<file path="src/rtl/single_port_ram_no_change.sv">
// Single-port block RAM, no-change write mode, registered output.
// Read data passes a read latch and an output register (2-cycle latency).
module single_port_ram_no_change #(
    parameter int RAM_WIDTH = 8,
    parameter int RAM_DEPTH = 16,
    localparam int ADDR_WIDTH = (RAM_DEPTH > 1) ? $clog2(RAM_DEPTH) : 1
) (
    input  logic                  clock,
    input  logic                  reset,
    input  logic [ADDR_WIDTH-1:0] address_bus,
    input  logic [RAM_WIDTH-1:0]  data_input,
    input  logic                  write_enable,
    input  logic                  enable,
    input  logic                  register_enable,
    output logic [RAM_WIDTH-1:0]  data_output
);

    localparam logic [ADDR_WIDTH:0] LAST_ADDR = (ADDR_WIDTH + 1)'(RAM_DEPTH - 1);

    logic [RAM_WIDTH-1:0] mem [RAM_DEPTH] = '{default: '0};
    logic [RAM_WIDTH-1:0] ram_data = '0;
    logic [RAM_WIDTH-1:0] out_q = '0;
    logic                 in_range;

    // Only matters when RAM_DEPTH is not a power of two.
    assign in_range = ({1'b0, address_bus} <= LAST_ADDR);

    always_ff @(posedge clock) begin
        if (enable) begin
            if (write_enable) begin
                if (in_range) begin
                    mem[address_bus] <= data_input;
                end
            end else begin
                ram_data <= in_range ? mem[address_bus] : '0;
            end
        end
    end

    always_ff @(posedge clock) begin
        if (reset) begin
            out_q <= '0;
        end else if (register_enable) begin
            out_q <= ram_data;
        end
    end

    assign data_output = out_q;

endmodule

</file>
<file path="config.mk">
export PLATFORM = ihp-sg13g2
export DESIGN_NAME = single_port_ram_no_change
export DESIGN_NICKNAME = d
export VERILOG_FILES = /design/src/rtl/single_port_ram_no_change.sv
export SDC_FILE = /design/constraint.sdc
export NUM_CORES = 1
export LEC_CHECK = 0
export ABC_CLOCK_PERIOD_IN_PS = 1150
export BUFFER_PORTS_ARGS = -buffer_cell sg13g2_buf_2
export CORE_MARGIN = 22
export CORE_UTILIZATION = 50
export CTS_CLUSTER_SIZE = 4
export DETAILED_ROUTE_END_ITERATION = 7
export PLACE_DENSITY = 0.81
export SYNTH_ARGS = -nofsm -noshare
export SYNTH_HDL_FRONTEND = slang
export SYNTH_SLANG_ARGS = --single-unit
</file>
<file path="constraint.sdc">
create_clock -name clock -period 1.15 [get_ports clock]
set_clock_uncertainty 0.1 [all_clocks]
set_input_delay 0.115 -clock clock [delete_from_list [all_inputs] [get_ports clock]]
set_output_delay 0.115 -clock clock [all_outputs]
set_load 0.01 [all_outputs]
</file>
# Yosys cells after proc, flatten, opt, wreduce, memory -nomap -nowiden
# Memory sizes are Yosys's and may differ from the RTL's. A register that Yosys moved wholly into a read port is not among the register bits.
# Index checks and enable logic that the tools add are counted.
[word_totals]
ramBits = 128
n_memories = 1
register_bits = 8
wordCells = 7
input_bits = 17
output_inout_bits = 8
[classes]
muxes = 3
n_bitwise = 1
n_reduce_logical = 1
[memory_table]
columns = ["memory", "words", "word_bits", "rd", "rd_ports_with_merged_regs", "write_ports", "line_no", "text"]
rows = [
  ["mem", 16, 8, 1, 1, 1, "20", "logic [RAM_WIDTH-1:0] mem [RAM_DEPTH] = '{default: '0};"],
]
[ops]
columns = ["operator", "count"]
rows = [
  ["2-to-1 mux 1 bit", 3],
  ["AND reduction 2 bit", 1],
  ["NOT 1 bit", 1],
]

# Depth between registers and ports, before layout
# Gate-level depths: netlist of run 1.
[depth]
ltp_word = 3
mapped_depth = 8
depth_no_buf = 5

# Worst setup path after synthesis of run 1
# No wires, ideal clock.
[synth_timing]
path_kind = "input port to flip-flop"
from = "input address_bus[1]"
to = "memory mem[2][0]"
stages = 6
setup_ps = 122
path_slack_ps = 66
t_arrival_ps = 862
path_buffers = 3
t_required_ps = 928
cell_sequence = "buf_16 > buf_16 > nand3_1 > nor4_2 > buf_8 > mux2_1"
[synth_rtl]
columns = ["item", "line_no", "text"]
rows = [
  ["from (decl)", "10", "input logic [ADDR_WIDTH-1:0] address_bus,"],
  ["to (decl)", "20", ""],
]
# No word-level cell before the write port.

==> results of run 1 <==
## tightest hold or removal path: cells and delay by family
family | cells | cell delay (ns)
simple gates | 1 | 0.13
mux | 1 | 0.11
buf+inv | 1 | 0.08
## routing by layer
metal,track usage [%],up-vias,part of all wire (%)
Metal5,0,-,0
Metal4,0,0,1.7
Metal3,11.86,49,43
Metal2,19.57,2023,56
Metal1,-,2297,-
## registers in the layout, summed over array words and instances (netlist names)
| name | cells |
|---|---|
| mem | 128 |
| data_output | 8 |
| ram_data | 8 |
## timing repair
action                     CTS  global route
setup endpoints to repair    0            57
hold endpoints to repair    25             0
gates resized for setup      0             1
hold buffers                10             0
setup buffers                0             0
## cell usage after synthesis (all sizes together)
cell	number
a21oi	11
a221oi	1
a22oi	8
and2	2
and3	1
buf	52
dfrbpq	144
inv	2
mux2	164
mux4	16
nand2	13
nand2b	15
nand3	15
nand3b	1
nand4	2
nor2	29
nor2b	5
nor3	5
nor4	4
o21ai	1
or3	1
or4	6
tiehi	1
## how the worst max path moves through the flow
stage | startpoint | to | slack, ns | cells past startpoint
after floorplan | address_bus[1] | mem[2][0]$_DFFE_PP_ | 0.07 | 6
after global placement | address_bus[0] | ram_data[6]$_DFFE_PP_ | -0.11 | 8
after detailed placement | address_bus[0] | mem[12][7]$_DFFE_PP_ | -0.13 | 6
after CTS | enable | mem[12][4]$_DFFE_PP_ | 0.03 | 6
after global routing | mem[1][4]$_DFFE_PP_ | ram_data[4]$_DFFE_PP_ | 0.002 | 5
final | mem[1][2]$_DFFE_PP_ | ram_data[2]$_DFFE_PP_ | 0.03 | 5
## cell type report
class                      instances  area (um2)
fill                            1051        8566
sequential                       144        7054
multi-input combinational        300        4721
clock buffer                      49        1504
timing repair buffer             108        1412
tie                              144        1045
clock inverter                    16       87.09
inverter                           2       10.89
## metrics by stage
stage,utilization [%],hold WS (ns),TNS (ns),worst slack [ns],cell area (um2)
after floorplan,-,0.1727,0,0.06624,13500
after CTS,64.88,0.002617,0,0.02529,15830
after global placement,57.69,0.1888,-3.735,-0.1131,14080
final,64.89,0.03441,0,0.03364,15830
after global routing,64.89,0.02751,0,0.001972,15830
after detailed placement,57.69,0.1942,-5.392,-0.1277,14080
## logic make-up (layout without fill, tap and decap cells)
logic type	after synthesis	in the layout	synth area share [%]
simple gates	99	99	7.395
compound gates	21	21	1.686
flops	144	144	56.60
buf+inv	54	175	5.502
mux	180	180	28.76
other cells	1	144	0.05823
## power by group through the flow
stage	registers [W]	clock network, W	logic (W)
6_report	0.00837	0.00594	0.00136
5_1_grt	0.00844	0.00623	0.00147
4_1_cts	0.00837	0.00597	0.00134
3_5_place_dp	0.00842	0	0.00130
3_3_place_gp	0.00837	0	0.00126
2_1_floorplan	0.00826	0	0.00103
==> qor.txt, run 1 <==
LOGIC SYNTHESIS
------------------------------------------------------------------------------------------------------
Top cell type by total area after synthesis                                                   dfrbpq_1
Biggest area contributors in the synthesized netlist                                      dfrbpq_1, mux2_1, mux4_1
Flip-flop and latch count after synthesis                                                          144
Post-Syn Area                                                                                12460 um2
Cell count after synthesis                                                                         499
Sequential share of the synthesized area                                                        56.60%
Post-synthesis average cell area                                                             24.98 um2
Synth unique cells                                                                                  31
Total of warnings raised by yosys                                                                    1
Area fraction of the dominant cell type after synthesis                                         56.60%

WORST SETUP PATH
------------------------------------------------------------------------------------------------------
Kind of start point of the critical path                                                     flip-flop
Critical path required time                                                                    1.30 ns
Crit-path leading delay family                                                            simple AND/OR/NAND/NOR gates
Crit path buf inv count                                                                              0
Critical-path top delay cell                                                                    mux4_1
Worst reg2reg endpoint                                                                    ram_data[2]$_DFFE_PP_
Largest driver fanout on the critical path                                                           2
Longest individual stage delay on the worst path                                               0.20 ns
Critical Path Sink Type                                                                      flip-flop
Worst reg2reg path depth                                                                             5
Slack of the worst reg-to-reg path                                                             0.03 ns
Critical path class                                                                         reg -> reg
Launch instance of the worst register-to-register path                                    mem[1][2]$_DFFE_PP_
Data arrival time at the worst-slack endpoint                                                  1.26 ns
Series of cell instances along the critical path                                          mux4_1 > nor2_1 > or4_1 > nand3_1 > mux2_1

PLACE
------------------------------------------------------------------------------------------------------
Number of cells after detailed placement                                                           688
DP HPWL                                                                                       16280 um
Routability cong.                                                                               0.5078
Count of port buffers added during placement                                                        24

CTS
------------------------------------------------------------------------------------------------------
Clock tree from TritonCTS                                                                        built
Buffer type at the clock tree root                                                               buf_8
Number of CTS-inserted buffers                                                                      49
Clock transition at the register clock pins on the worst setup and hold paths after CTS        0.02 ns
Count of clock tree sinks                                                                          144
H-tree levels                                                                                        5
Clock latency on the worst-skew pair                                                           0.37 ns
Longest Clk Path Bufs                                                                                3

CELLS AND AREA
------------------------------------------------------------------------------------------------------
Syn-to-layout area delta                                                                        27.03%
Most frequent cells in the layout                                                         mux2_1, dfrbpq_1, tiehi, buf_8, buf_1
Number of nets in the layout                                                                       766
Number of standard cells in the final layout excluding fillers                                     763
Fraction of final layout cells with drive strength greater than 1                               15.47%
Most common cell after layout, fill and taps aside                                              mux2_1
N_diodes                                                                                             0

GLOBAL ROUTE
------------------------------------------------------------------------------------------------------
Via count of the first global-routing pass                                                        4904
Antenna violations before repair                                                                     0
GRT Util Overall                                                                                7.642%
Total gr overflow                                                                                    0
Largest net degree at the start of global routing                                                   17
Global-route wire length before repair                                                        35590 um

TIMING
------------------------------------------------------------------------------------------------------
Total of endpoints with negative setup slack in the final report                                     0
Tmin final                                                                                    1.116 ns
Measured slew at the worst slew-check pin                                                    0.2572 ns
Final Hold Vio Count                                                                                 0
Unrepaired setup endpoints after global routing                                                  false
Final worst-path cycle share                                                                    97.07%
Fmax achieved                                                                               0.8958 GHz
Final-report max-slew violation count                                                                0
Pins over their fanout limit                                                                         1
Slew Limit Headroom                                                                             89.74%

POWER
------------------------------------------------------------------------------------------------------
Sequential share of power                                                                        53.4%
Switching power summed over all nets                                                        0.002648 W
Sw frac                                                                                         16.90%
Clock share of power                                                                             37.9%
Largest voltage drop on the vdd net                                                           10690 uV
Fraction of power consumed by combinational cells                                                 8.7%
Static power due to leakage                                                                   677.7 nW
PwrDens                                                                                   989.6 nW/um2
Power Total                                                                                  0.01567 W
Internal power                                                                               0.01302 W

HOLD PATH
------------------------------------------------------------------------------------------------------
Worst hold path class                                                                        in -> reg
Hold Crit Depth                                                                                      3
Hold EP                                                                                   ram_data[7]$_DFFE_PP_
Start point of the worst hold path                                                        write_enable

DRT
------------------------------------------------------------------------------------------------------
Avg WL per Cell                                                                               29.72 um
Routed Wire Length                                                                            22680 um
DRT Metal2 WL                                                                                 12620 um
Antenna Nets Post-Route                                                                              0
Iteration-0 DRC Markers                                                                            211
Sum of Metal4 wire segment lengths after detailed routing                                       375 um
Via total after detailed routing                                                                  4369
Number of search-and-repair iterations in the first detailed-routing pass                            4
Mean number of vias per cell                                                                     5.726
Number of remaining DRC errors                                                                       0
Metal3 WL                                                                                      9678 um

FLOW RUN
------------------------------------------------------------------------------------------------------
Count of maximum capacitance violations                                                              0

FLOORPLANNING
------------------------------------------------------------------------------------------------------
Number of top-level design ports                                                                    25
Horizontal die dimension                                                                      201.9 um
Chip height                                                                                   201.9 um
Core Area                                                                                    24400 um2
Number of placement rows                                                                            41
Number of well taps                                                                                  0
Die Footprint                                                                                40760 um2
Initial cell density of the core                                                                51.09%

RUN STATUS
------------------------------------------------------------------------------------------------------
Run status                                                                                complete, but fails checks
Violations in the final reports                                                           fanout limit

Note: power is estimated with default switching activity, not from simulation.
==> run 2, diff against run 1 <==
--- a/config.mk
+++ b/config.mk
@@ -7,6 +7,7 @@
 export LEC_CHECK = 0
 export ABC_CLOCK_PERIOD_IN_PS = 1150
 export BUFFER_PORTS_ARGS = -buffer_cell sg13g2_buf_2
+export CORE_ASPECT_RATIO = 1.2
 export CORE_MARGIN = 22
 export CORE_UTILIZATION = 50
 export CTS_CLUSTER_SIZE = 4
==> run 2 against run 1 <==
  * The flow finishes with violations (hold timing, fanout limit)
  * Clock power about the same
  * Sequential power barely moved
  * Sequential share of layout area fell by 0.061 points
  * Highest routed layer is now Metal5
  * Fmax increased by 5.5%
  * Combinational power about the same
==> qor.txt, run 2 (same netlist as run 1, synthesis figures left out) <==
WORST SETUP PATH
------------------------------------------------------------------------------------------------------
Endpoint of the most critical setup path                                                  data_output[4]$_SDFFE_PP0P_
Startpoint of the worst setup timing path                                                 register_enable
Crit-path leading delay family                                                            buffers and inverters
Worst reg2reg path depth                                                                             5   unchanged
Kind of start point of the critical path                                                    input port
Longest individual stage delay on the worst path                                               0.37 ns   +0.17 ns
Data arrival time at the worst-slack endpoint                                                  1.21 ns   -0.05 ns
Critical path required time                                                                    1.30 ns   about the same
Critical path class                                                                          in -> reg
Critical Path Sink Type                                                                      flip-flop
Critical-path top delay cell                                                              dlygate4sd3_1
Crit path buf inv count                                                                              4   +4
Slack of the worst reg-to-reg path                                                             0.12 ns   +0.09 ns
Series of cell instances along the critical path                                          dlygate4sd3_1 > buf_2 > buf_1 > nand2_1 > a21oi_1 > dlygate4sd3_1
Count of cell instances traversed by the critical path                                               6   +1
Launch instance of the worst register-to-register path                                    mem[3][0]$_DFFE_PP_
Worst reg2reg endpoint                                                                    ram_data[0]$_DFFE_PP_
Largest driver fanout on the critical path                                                           8   +6
Cell occurring most often along the worst timing path                                     dlygate4sd3_1

CTS
------------------------------------------------------------------------------------------------------
H-tree levels                                                                                        5   unchanged
Longest Clk Path Bufs                                                                                3   unchanged
Number of CTS-inserted buffers                                                                      49   unchanged
Clock transition at the register clock pins on the worst setup and hold paths after CTS        0.03 ns   about the same
Count of clock tree sinks                                                                          144   unchanged
Clock tree from TritonCTS                                                                        built
Post-CTS setup buffer count                                                                          0   unchanged
Clock latency on the worst-skew pair                                                           0.37 ns   about the same
Count of instances resized after the clock tree is built                                             0   unchanged
Buffer type at the clock tree root                                                               buf_8

GLOBAL ROUTE
------------------------------------------------------------------------------------------------------
Total gr overflow                                                                                    0   unchanged
Global-route wire length before repair                                                        33640 um   -5.5%
Antenna violations before repair                                                                     0   unchanged
Largest net degree at the start of global routing                                                   17   unchanged
Via count of the first global-routing pass                                                        4843   -1.2%
GRT Util Overall                                                                                7.199%   -0.44 points

DRT
------------------------------------------------------------------------------------------------------
Routed Wire Length                                                                            21350 um   -5.9%
Sum of Metal4 wire segment lengths after detailed routing                                       593 um   +58%
Number of remaining DRC errors                                                                       0   unchanged
Number of search-and-repair iterations in the first detailed-routing pass                            4   unchanged
Antenna Nets Post-Route                                                                              0   unchanged
Mean number of vias per cell                                                                     5.781   +0.96%
Metal3 WL                                                                                      8799 um   -9.1%
DRT Metal2 WL                                                                                 11930 um   -5.5%
Via total after detailed routing                                                                  4440   +1.6%
Avg WL per Cell                                                                               27.79 um   -6.5%
Iteration-0 DRC Markers                                                                            212   +0.47%

FLOORPLANNING
------------------------------------------------------------------------------------------------------
Number of well taps                                                                                  0   unchanged
Horizontal die dimension                                                                      188.1 um   -6.8%
Number of placement rows                                                                            45   +9.8%
Chip height                                                                                   217.0 um   +7.5%
Initial cell density of the core                                                                50.89%   -0.20 points
Number of top-level design ports                                                                    25   unchanged
Die Footprint                                                                                40820 um2   +0.14%
Core Area                                                                                    24490 um2   +0.39%

FLOW RUN
------------------------------------------------------------------------------------------------------
Count of maximum capacitance violations                                                              0   unchanged

CELLS AND AREA
------------------------------------------------------------------------------------------------------
Syn-to-layout area delta                                                                        27.20%
Fill cell instance count of the final layout                                                      1077   +2.5%
Number of nets in the layout                                                                       771   +0.65%
Multi-input logic area                                                                        4717 um2   about the same
Fraction of final layout cells with drive strength greater than 1                               15.10%   -0.36 points
Total area of sequential cells                                                                7054 um2   unchanged
Most common cell after layout, fill and taps aside                                              mux2_1
Max FFs per register                                                                               128   unchanged
N_diodes                                                                                             0   unchanged
Post-layout instance area                                                                    15860 um2   +0.14%
Register with the most flip-flops                                                                  mem
Most frequent cells in the layout                                                         mux2_1, dfrbpq_1, tiehi, buf_8, buf_1
Core utilization of the finished layout                                                         64.73%   -0.16 points

RUN STATUS
------------------------------------------------------------------------------------------------------
Run status                                                                                complete, but fails checks
Violations in the final reports                                                           hold timing, fanout limit

TIMING
------------------------------------------------------------------------------------------------------
Slew Limit Headroom                                                                             90.46%   +0.72 points
Measured slew at the worst slew-check pin                                                    0.2391 ns   -0.01813 ns
Fmax achieved                                                                               0.9454 GHz   +5.5%
Unrepaired setup endpoints after global routing                                                  false
Final Hold Vio Count                                                                                 1   +1
Tmin final                                                                                    1.058 ns   -0.05865 ns
Worst hold slack                                                                          -0.0007317 ns   -0.03515 ns
Final-report max-slew violation count                                                                0   unchanged
Final worst-path cycle share                                                                    91.98%   -5.1 points
Final critical-path setup slack                                                             0.09229 ns   +0.05865 ns
Pins over their fanout limit                                                                         1   unchanged
Total of endpoints with negative setup slack in the final report                                     0   unchanged

POWER
------------------------------------------------------------------------------------------------------
PwrDens                                                                                   985.8 nW/um2   -0.38%
Static power due to leakage                                                                   678.8 nW   +0.16%
Power Total                                                                                  0.01563 W   -0.25%
Largest voltage drop on the vdd net                                                           17530 uV   +64%

PLACE
------------------------------------------------------------------------------------------------------
DP HPWL                                                                                       15620 um   -4.1%
Routability cong.                                                                               0.4907   -3.4%
Count of port buffers added during placement                                                        24   unchanged
Post-DP Area                                                                                 14150 um2   +0.53%
Worst setup timing slack at the placement stage                                             -0.1181 ns   +0.009653 ns

HOLD PATH
------------------------------------------------------------------------------------------------------
Worst hold path class                                                                        in -> reg

## run 2: layer usage
layer   share of wire [%]  up-vias  track usage (%)
Metal4                2.8        2          0.05445
Metal3                 41       91            10.58
Metal5              0.080        -                0
Metal2                 56     2049            19.17
Metal1                  -     2298                -
## run 2: stage by stage
stage,setup TNS [ns],std cells
after floorplan,0,642
after global placement,-0.5451,696
after detailed placement,-1.388,696
after CTS,0,769
after global routing,0,768
final,0,768
## run 2: worst register-to-register path, delay by kind of cell (launching register included)
family,cells,stage delay (ns)
muxes,2,0.33
and+or+nand+nor,3,0.31
DFF,1,0.18
## run 2: worst min path at each step
| stage | startpoint | endpoint | slack (ns) | cells after the start |
|---|---|---|---|---|
| 2_1_floorplan | ram_data[7]$_DFFE_PP_ | data_output[7]$_SDFFE_PP0P_ | 0.17 | 2 |
| 3_3_place_gp | ram_data[7]$_DFFE_PP_ | data_output[7]$_SDFFE_PP0P_ | 0.19 | 2 |
| 3_5_place_dp | data_output[0]$_SDFFE_PP0P_ | data_output[0]$_SDFFE_PP0P_ | 0.20 | 2 |
| 4_1_cts | data_input[1] | mem[14][1]$_DFFE_PP_ | 0.02 | 3 |
| 5_1_grt | address_bus[3] | ram_data[1]$_DFFE_PP_ | 0.003 | 4 |
| 6_report | address_bus[3] | ram_data[1]$_DFFE_PP_ | -0.0007 | 4 |
## run 2: power breakdown
group | internal, W | total (W) | switching [W]
combinational | 0.000844 | 0.00134 | 0.000492
clock | 0.00416 | 0.00594 | 0.00178
sequential | 0.00802 | 0.00836 | 0.000338
## run 2: cell type report
cell class / instances / area share (%)
Clock inverter: 16 / 0.5493
Tie cell: 144 / 6.591
Multi-Input combinational cell: 300 / 29.75
Sequential cell: 144 / 44.49
Timing Repair Buffer: 113 / 9.063
Clock buffer: 49 / 9.486
Inverter: 2 / 0.06866
## run 2: timing repair
item / 4_1_cts / 5_1_grt
hold endpoints to repair: 22 / 0
hold buffers: 8 / 0
endpoints found under the setup margin: 0 / 16
==> run 3, diff against run 2 <==
--- a/config.mk
+++ b/config.mk
@@ -6,13 +6,14 @@
 export NUM_CORES = 1
 export LEC_CHECK = 0
 export ABC_CLOCK_PERIOD_IN_PS = 1150
-export BUFFER_PORTS_ARGS = -buffer_cell sg13g2_buf_2
 export CORE_ASPECT_RATIO = 1.2
 export CORE_MARGIN = 22
 export CORE_UTILIZATION = 50
 export CTS_CLUSTER_SIZE = 4
 export DETAILED_ROUTE_END_ITERATION = 7
-export PLACE_DENSITY = 0.81
+export DONT_BUFFER_PORTS = 1
+export PLACE_DENSITY = 0.8
+export REMOVE_ABC_BUFFERS = 1
 export SYNTH_ARGS = -nofsm -noshare
 export SYNTH_HDL_FRONTEND = slang
 export SYNTH_SLANG_ARGS = --single-unit
==> run 3 against run 2 <==
  * The flow still finishes with violations (hold timing, fanout limit)
  * Power is 0.86% lower
  * Highest routed layer unchanged
  * Critical endpoint is now ram_data[6]$_DFFE_PP_
  * Critical path type unchanged
  * Sequential share of layout area increased by 2.0 points
  * Flip-flop and latch count unchanged
  * Wire length up 3.4%
  * Largest cell class unchanged
  * Register-to-register slack lost 0.06 ns
  * Clock power about the same
  * Core utilization is 2.8 points lower
  * Final cell count fell by 6.6%
==> qor.txt, run 3 (same netlist as run 1, synthesis figures left out) <==
CTS
------------------------------------------------------------------------------------------------------
H-tree levels                                                                                        5   unchanged
Number of CTS-inserted buffers                                                                      49   unchanged
Clock transition at the register clock pins on the worst setup and hold paths after CTS        0.03 ns   about the same
Clock latency on the worst-skew pair                                                           0.37 ns   about the same
Post-CTS setup buffer count                                                                          0   unchanged
Longest Clk Path Bufs                                                                                3   unchanged
Count of clock tree sinks                                                                          144   unchanged
Clock tree from TritonCTS                                                                        built
Buffer type at the clock tree root                                                               buf_8

TIMING
------------------------------------------------------------------------------------------------------
Measured slew at the worst slew-check pin                                                    0.2671 ns   +0.02804 ns
Final worst-path cycle share                                                                    95.76%   +3.8 points
Setup TNS after final layout                                                                      0 ns   unchanged
Fmax achieved                                                                               0.9081 GHz   -3.9%
Tmin final                                                                                    1.101 ns   +0.04347 ns
Pins over their fanout limit                                                                         1   unchanged
Final-report max-slew violation count                                                                0   unchanged
Worst hold slack                                                                          -0.009885 ns   -0.009154 ns
Final critical-path setup slack                                                             0.04882 ns   -0.04347 ns
Slew Limit Headroom                                                                             89.35%   -1.1 points
Final Hold Vio Count                                                                                 8   +7
Total of endpoints with negative setup slack in the final report                                     0   unchanged

FLOORPLANNING
------------------------------------------------------------------------------------------------------
Chip height                                                                                   217.0 um   unchanged
Number of well taps                                                                                  0   unchanged
Horizontal die dimension                                                                      188.1 um   unchanged
Die Footprint                                                                                40820 um2   unchanged
Number of placement rows                                                                            45   unchanged
Initial cell density of the core                                                                50.89%   unchanged
Number of top-level design ports                                                                    25   unchanged
Core Area                                                                                    24490 um2   unchanged

DRT
------------------------------------------------------------------------------------------------------
Iteration-0 DRC Markers                                                                            220   +3.8%
Routed Wire Length                                                                            22070 um   +3.4%
Mean number of vias per cell                                                                     5.962   +3.1%
Antenna Nets Post-Route                                                                              0   unchanged
Avg WL per Cell                                                                               30.79 um   +11%
Number of remaining DRC errors                                                                       0   unchanged
Via total after detailed routing                                                                  4275   -3.7%
Number of search-and-repair iterations in the first detailed-routing pass                            4   unchanged

CELLS AND AREA
------------------------------------------------------------------------------------------------------
Number of nets in the layout                                                                       720   -6.6%
Most frequent cells in the layout                                                         mux2_1, dfrbpq_1, tiehi, buf_8, buf_1
Register with the most flip-flops                                                                  mem
N_diodes                                                                                             0   unchanged
Max FFs per register                                                                               128   unchanged
Syn-to-layout area delta                                                                        21.62%
Most common cell after layout, fill and taps aside                                              mux2_1
Fraction of final layout cells with drive strength greater than 1                               9.902%   -5.2 points

POWER
------------------------------------------------------------------------------------------------------
Largest voltage drop on the vdd net                                                           10240 uV   -42%
Fraction of power consumed by combinational cells                                                 7.8%   -0.7 points
Switching power summed over all nets                                                        0.002545 W   -2.4%
Clock share of power                                                                             38.3%   +0.3 points
Sequential share of power                                                                        53.9%   +0.4 points
Sw frac                                                                                         16.42%   -0.27 points
Internal power                                                                               0.01295 W   -0.54%
Static power due to leakage                                                                   706.1 nW   +4.0%
PwrDens                                                                                    1022 nW/um2   +3.7%
Power Total                                                                                  0.01550 W   -0.86%

WORST SETUP PATH
------------------------------------------------------------------------------------------------------
Worst reg2reg path depth                                                                             5   unchanged
Worst reg2reg endpoint                                                                    ram_data[4]$_DFFE_PP_
Critical Path Sink Type                                                                      flip-flop
Kind of start point of the critical path                                                    input port
Slack of the worst reg-to-reg path                                                             0.06 ns   -0.06 ns
Launch instance of the worst register-to-register path                                    mem[1][4]$_DFFE_PP_
Critical path class                                                                          in -> reg
Largest driver fanout on the critical path                                                          22   +14
Critical path required time                                                                    1.29 ns   about the same
Data arrival time at the worst-slack endpoint                                                  1.24 ns   +0.03 ns

PLACE
------------------------------------------------------------------------------------------------------
Count of port buffers added during placement                                                         0   -100%
Worst setup timing slack at the placement stage                                            -0.02712 ns   +0.09093 ns
Routability cong.                                                                               0.4890   -0.35%
DP HPWL                                                                                       13920 um   -11%

FLOW RUN
------------------------------------------------------------------------------------------------------
Count of maximum capacitance violations                                                              0   unchanged

HOLD PATH
------------------------------------------------------------------------------------------------------
Hold EP                                                                                   ram_data[6]$_DFFE_PP_
Worst hold path class                                                                        in -> reg
Start point of the worst hold path                                                        address_bus[3]
Hold Crit Depth                                                                                      4   unchanged

GLOBAL ROUTE
------------------------------------------------------------------------------------------------------
GRT Util Overall                                                                                7.253%   +0.055 points
Total gr overflow                                                                                    0   unchanged
Largest net degree at the start of global routing                                                   60   +43
Antenna violations before repair                                                                     0   unchanged
Via count of the first global-routing pass                                                        4499   -7.1%
Global-route wire length before repair                                                        33490 um   -0.45%

RUN STATUS
------------------------------------------------------------------------------------------------------
Violations in the final reports                                                           hold timing, fanout limit
Run status                                                                                complete, but fails checks

run 3: what timing repair did:
item / CTS / global route
hold buffers: 20 / 0
endpoints found under the hold margin: 144 / 0
endpoints found under the setup margin: 0 / 1
gates resized for setup: 0 / 1
run 3: worst max-delay path, stage by stage:
cell and delay, ns:
dlygate4sd3_1 0.43, nor2b_1 0.14, dlygate4sd3_1 0.42, a21oi_1 0.07
a22oi_1 0.07
run 3: metrics by stage:
| stage | instances | instance area [um2] | hold slack (ns) | util [%] |
|---|---|---|---|---|
| global route | 717 | 15160 | 0.02824 | 61.89 |
| detailed placement | 612 | 13090 | 0.07399 | 53.45 |
| finish | 717 | 15160 | -0.009885 | 61.89 |
| global placement | 612 | 13090 | 0.07102 | 53.45 |
| floorplan | 590 | 12830 | 0.06772 | - |
| CTS | 697 | 15010 | 0.007552 | 61.28 |
run 3: area by class of cell:
type	instances	area (um2)
clock buffers	49	1504
clock inverters	16	87.09
fillers	1112	9335
inverters	2	10.89
multi-input cells	300	4721
flip-flops and latches	144	7054
tie cells	144	1045
repair buffers	62	736.6
run 3: worst max path at each step:
stage                        startpoint                    end  slack, ns  depth (start not counted)
floorplan                address_bus[3]   mem[12][0]$_DFFE_PP_      -0.17                          3
global placement                 enable    mem[4][4]$_DFFE_PP_     -0.008                          4
detailed placement               enable    mem[4][4]$_DFFE_PP_      -0.03                          4
CTS                 mem[3][4]$_DFFE_PP_  ram_data[4]$_DFFE_PP_       0.09                          5
global route        mem[1][0]$_DFFE_PP_  ram_data[0]$_DFFE_PP_      -0.02                          5
finish                   address_bus[3]  ram_data[6]$_DFFE_PP_       0.05                          5
run 3: power by group through the flow:
| stage | registers [W] | clock network (W) | logic [W] |
|---|---|---|---|
| 5_1_grt | 0.00843 | 0.00624 | 0.00132 |
| 2_1_floorplan | 0.00826 | 0 | 0.000902 |
| 3_3_place_gp | 0.00837 | 0 | 0.00102 |
| 3_5_place_dp | 0.00841 | 0 | 0.00105 |
| 6_report | 0.00835 | 0.00593 | 0.00121 |
| 4_1_cts | 0.00836 | 0.00598 | 0.00118 |
run 3: layer usage:
layer   routed length (um)  track usage, %
Metal4                 552         0.08713
Metal5                  36               0
Metal2               12580           19.70
Metal3                8907           10.34
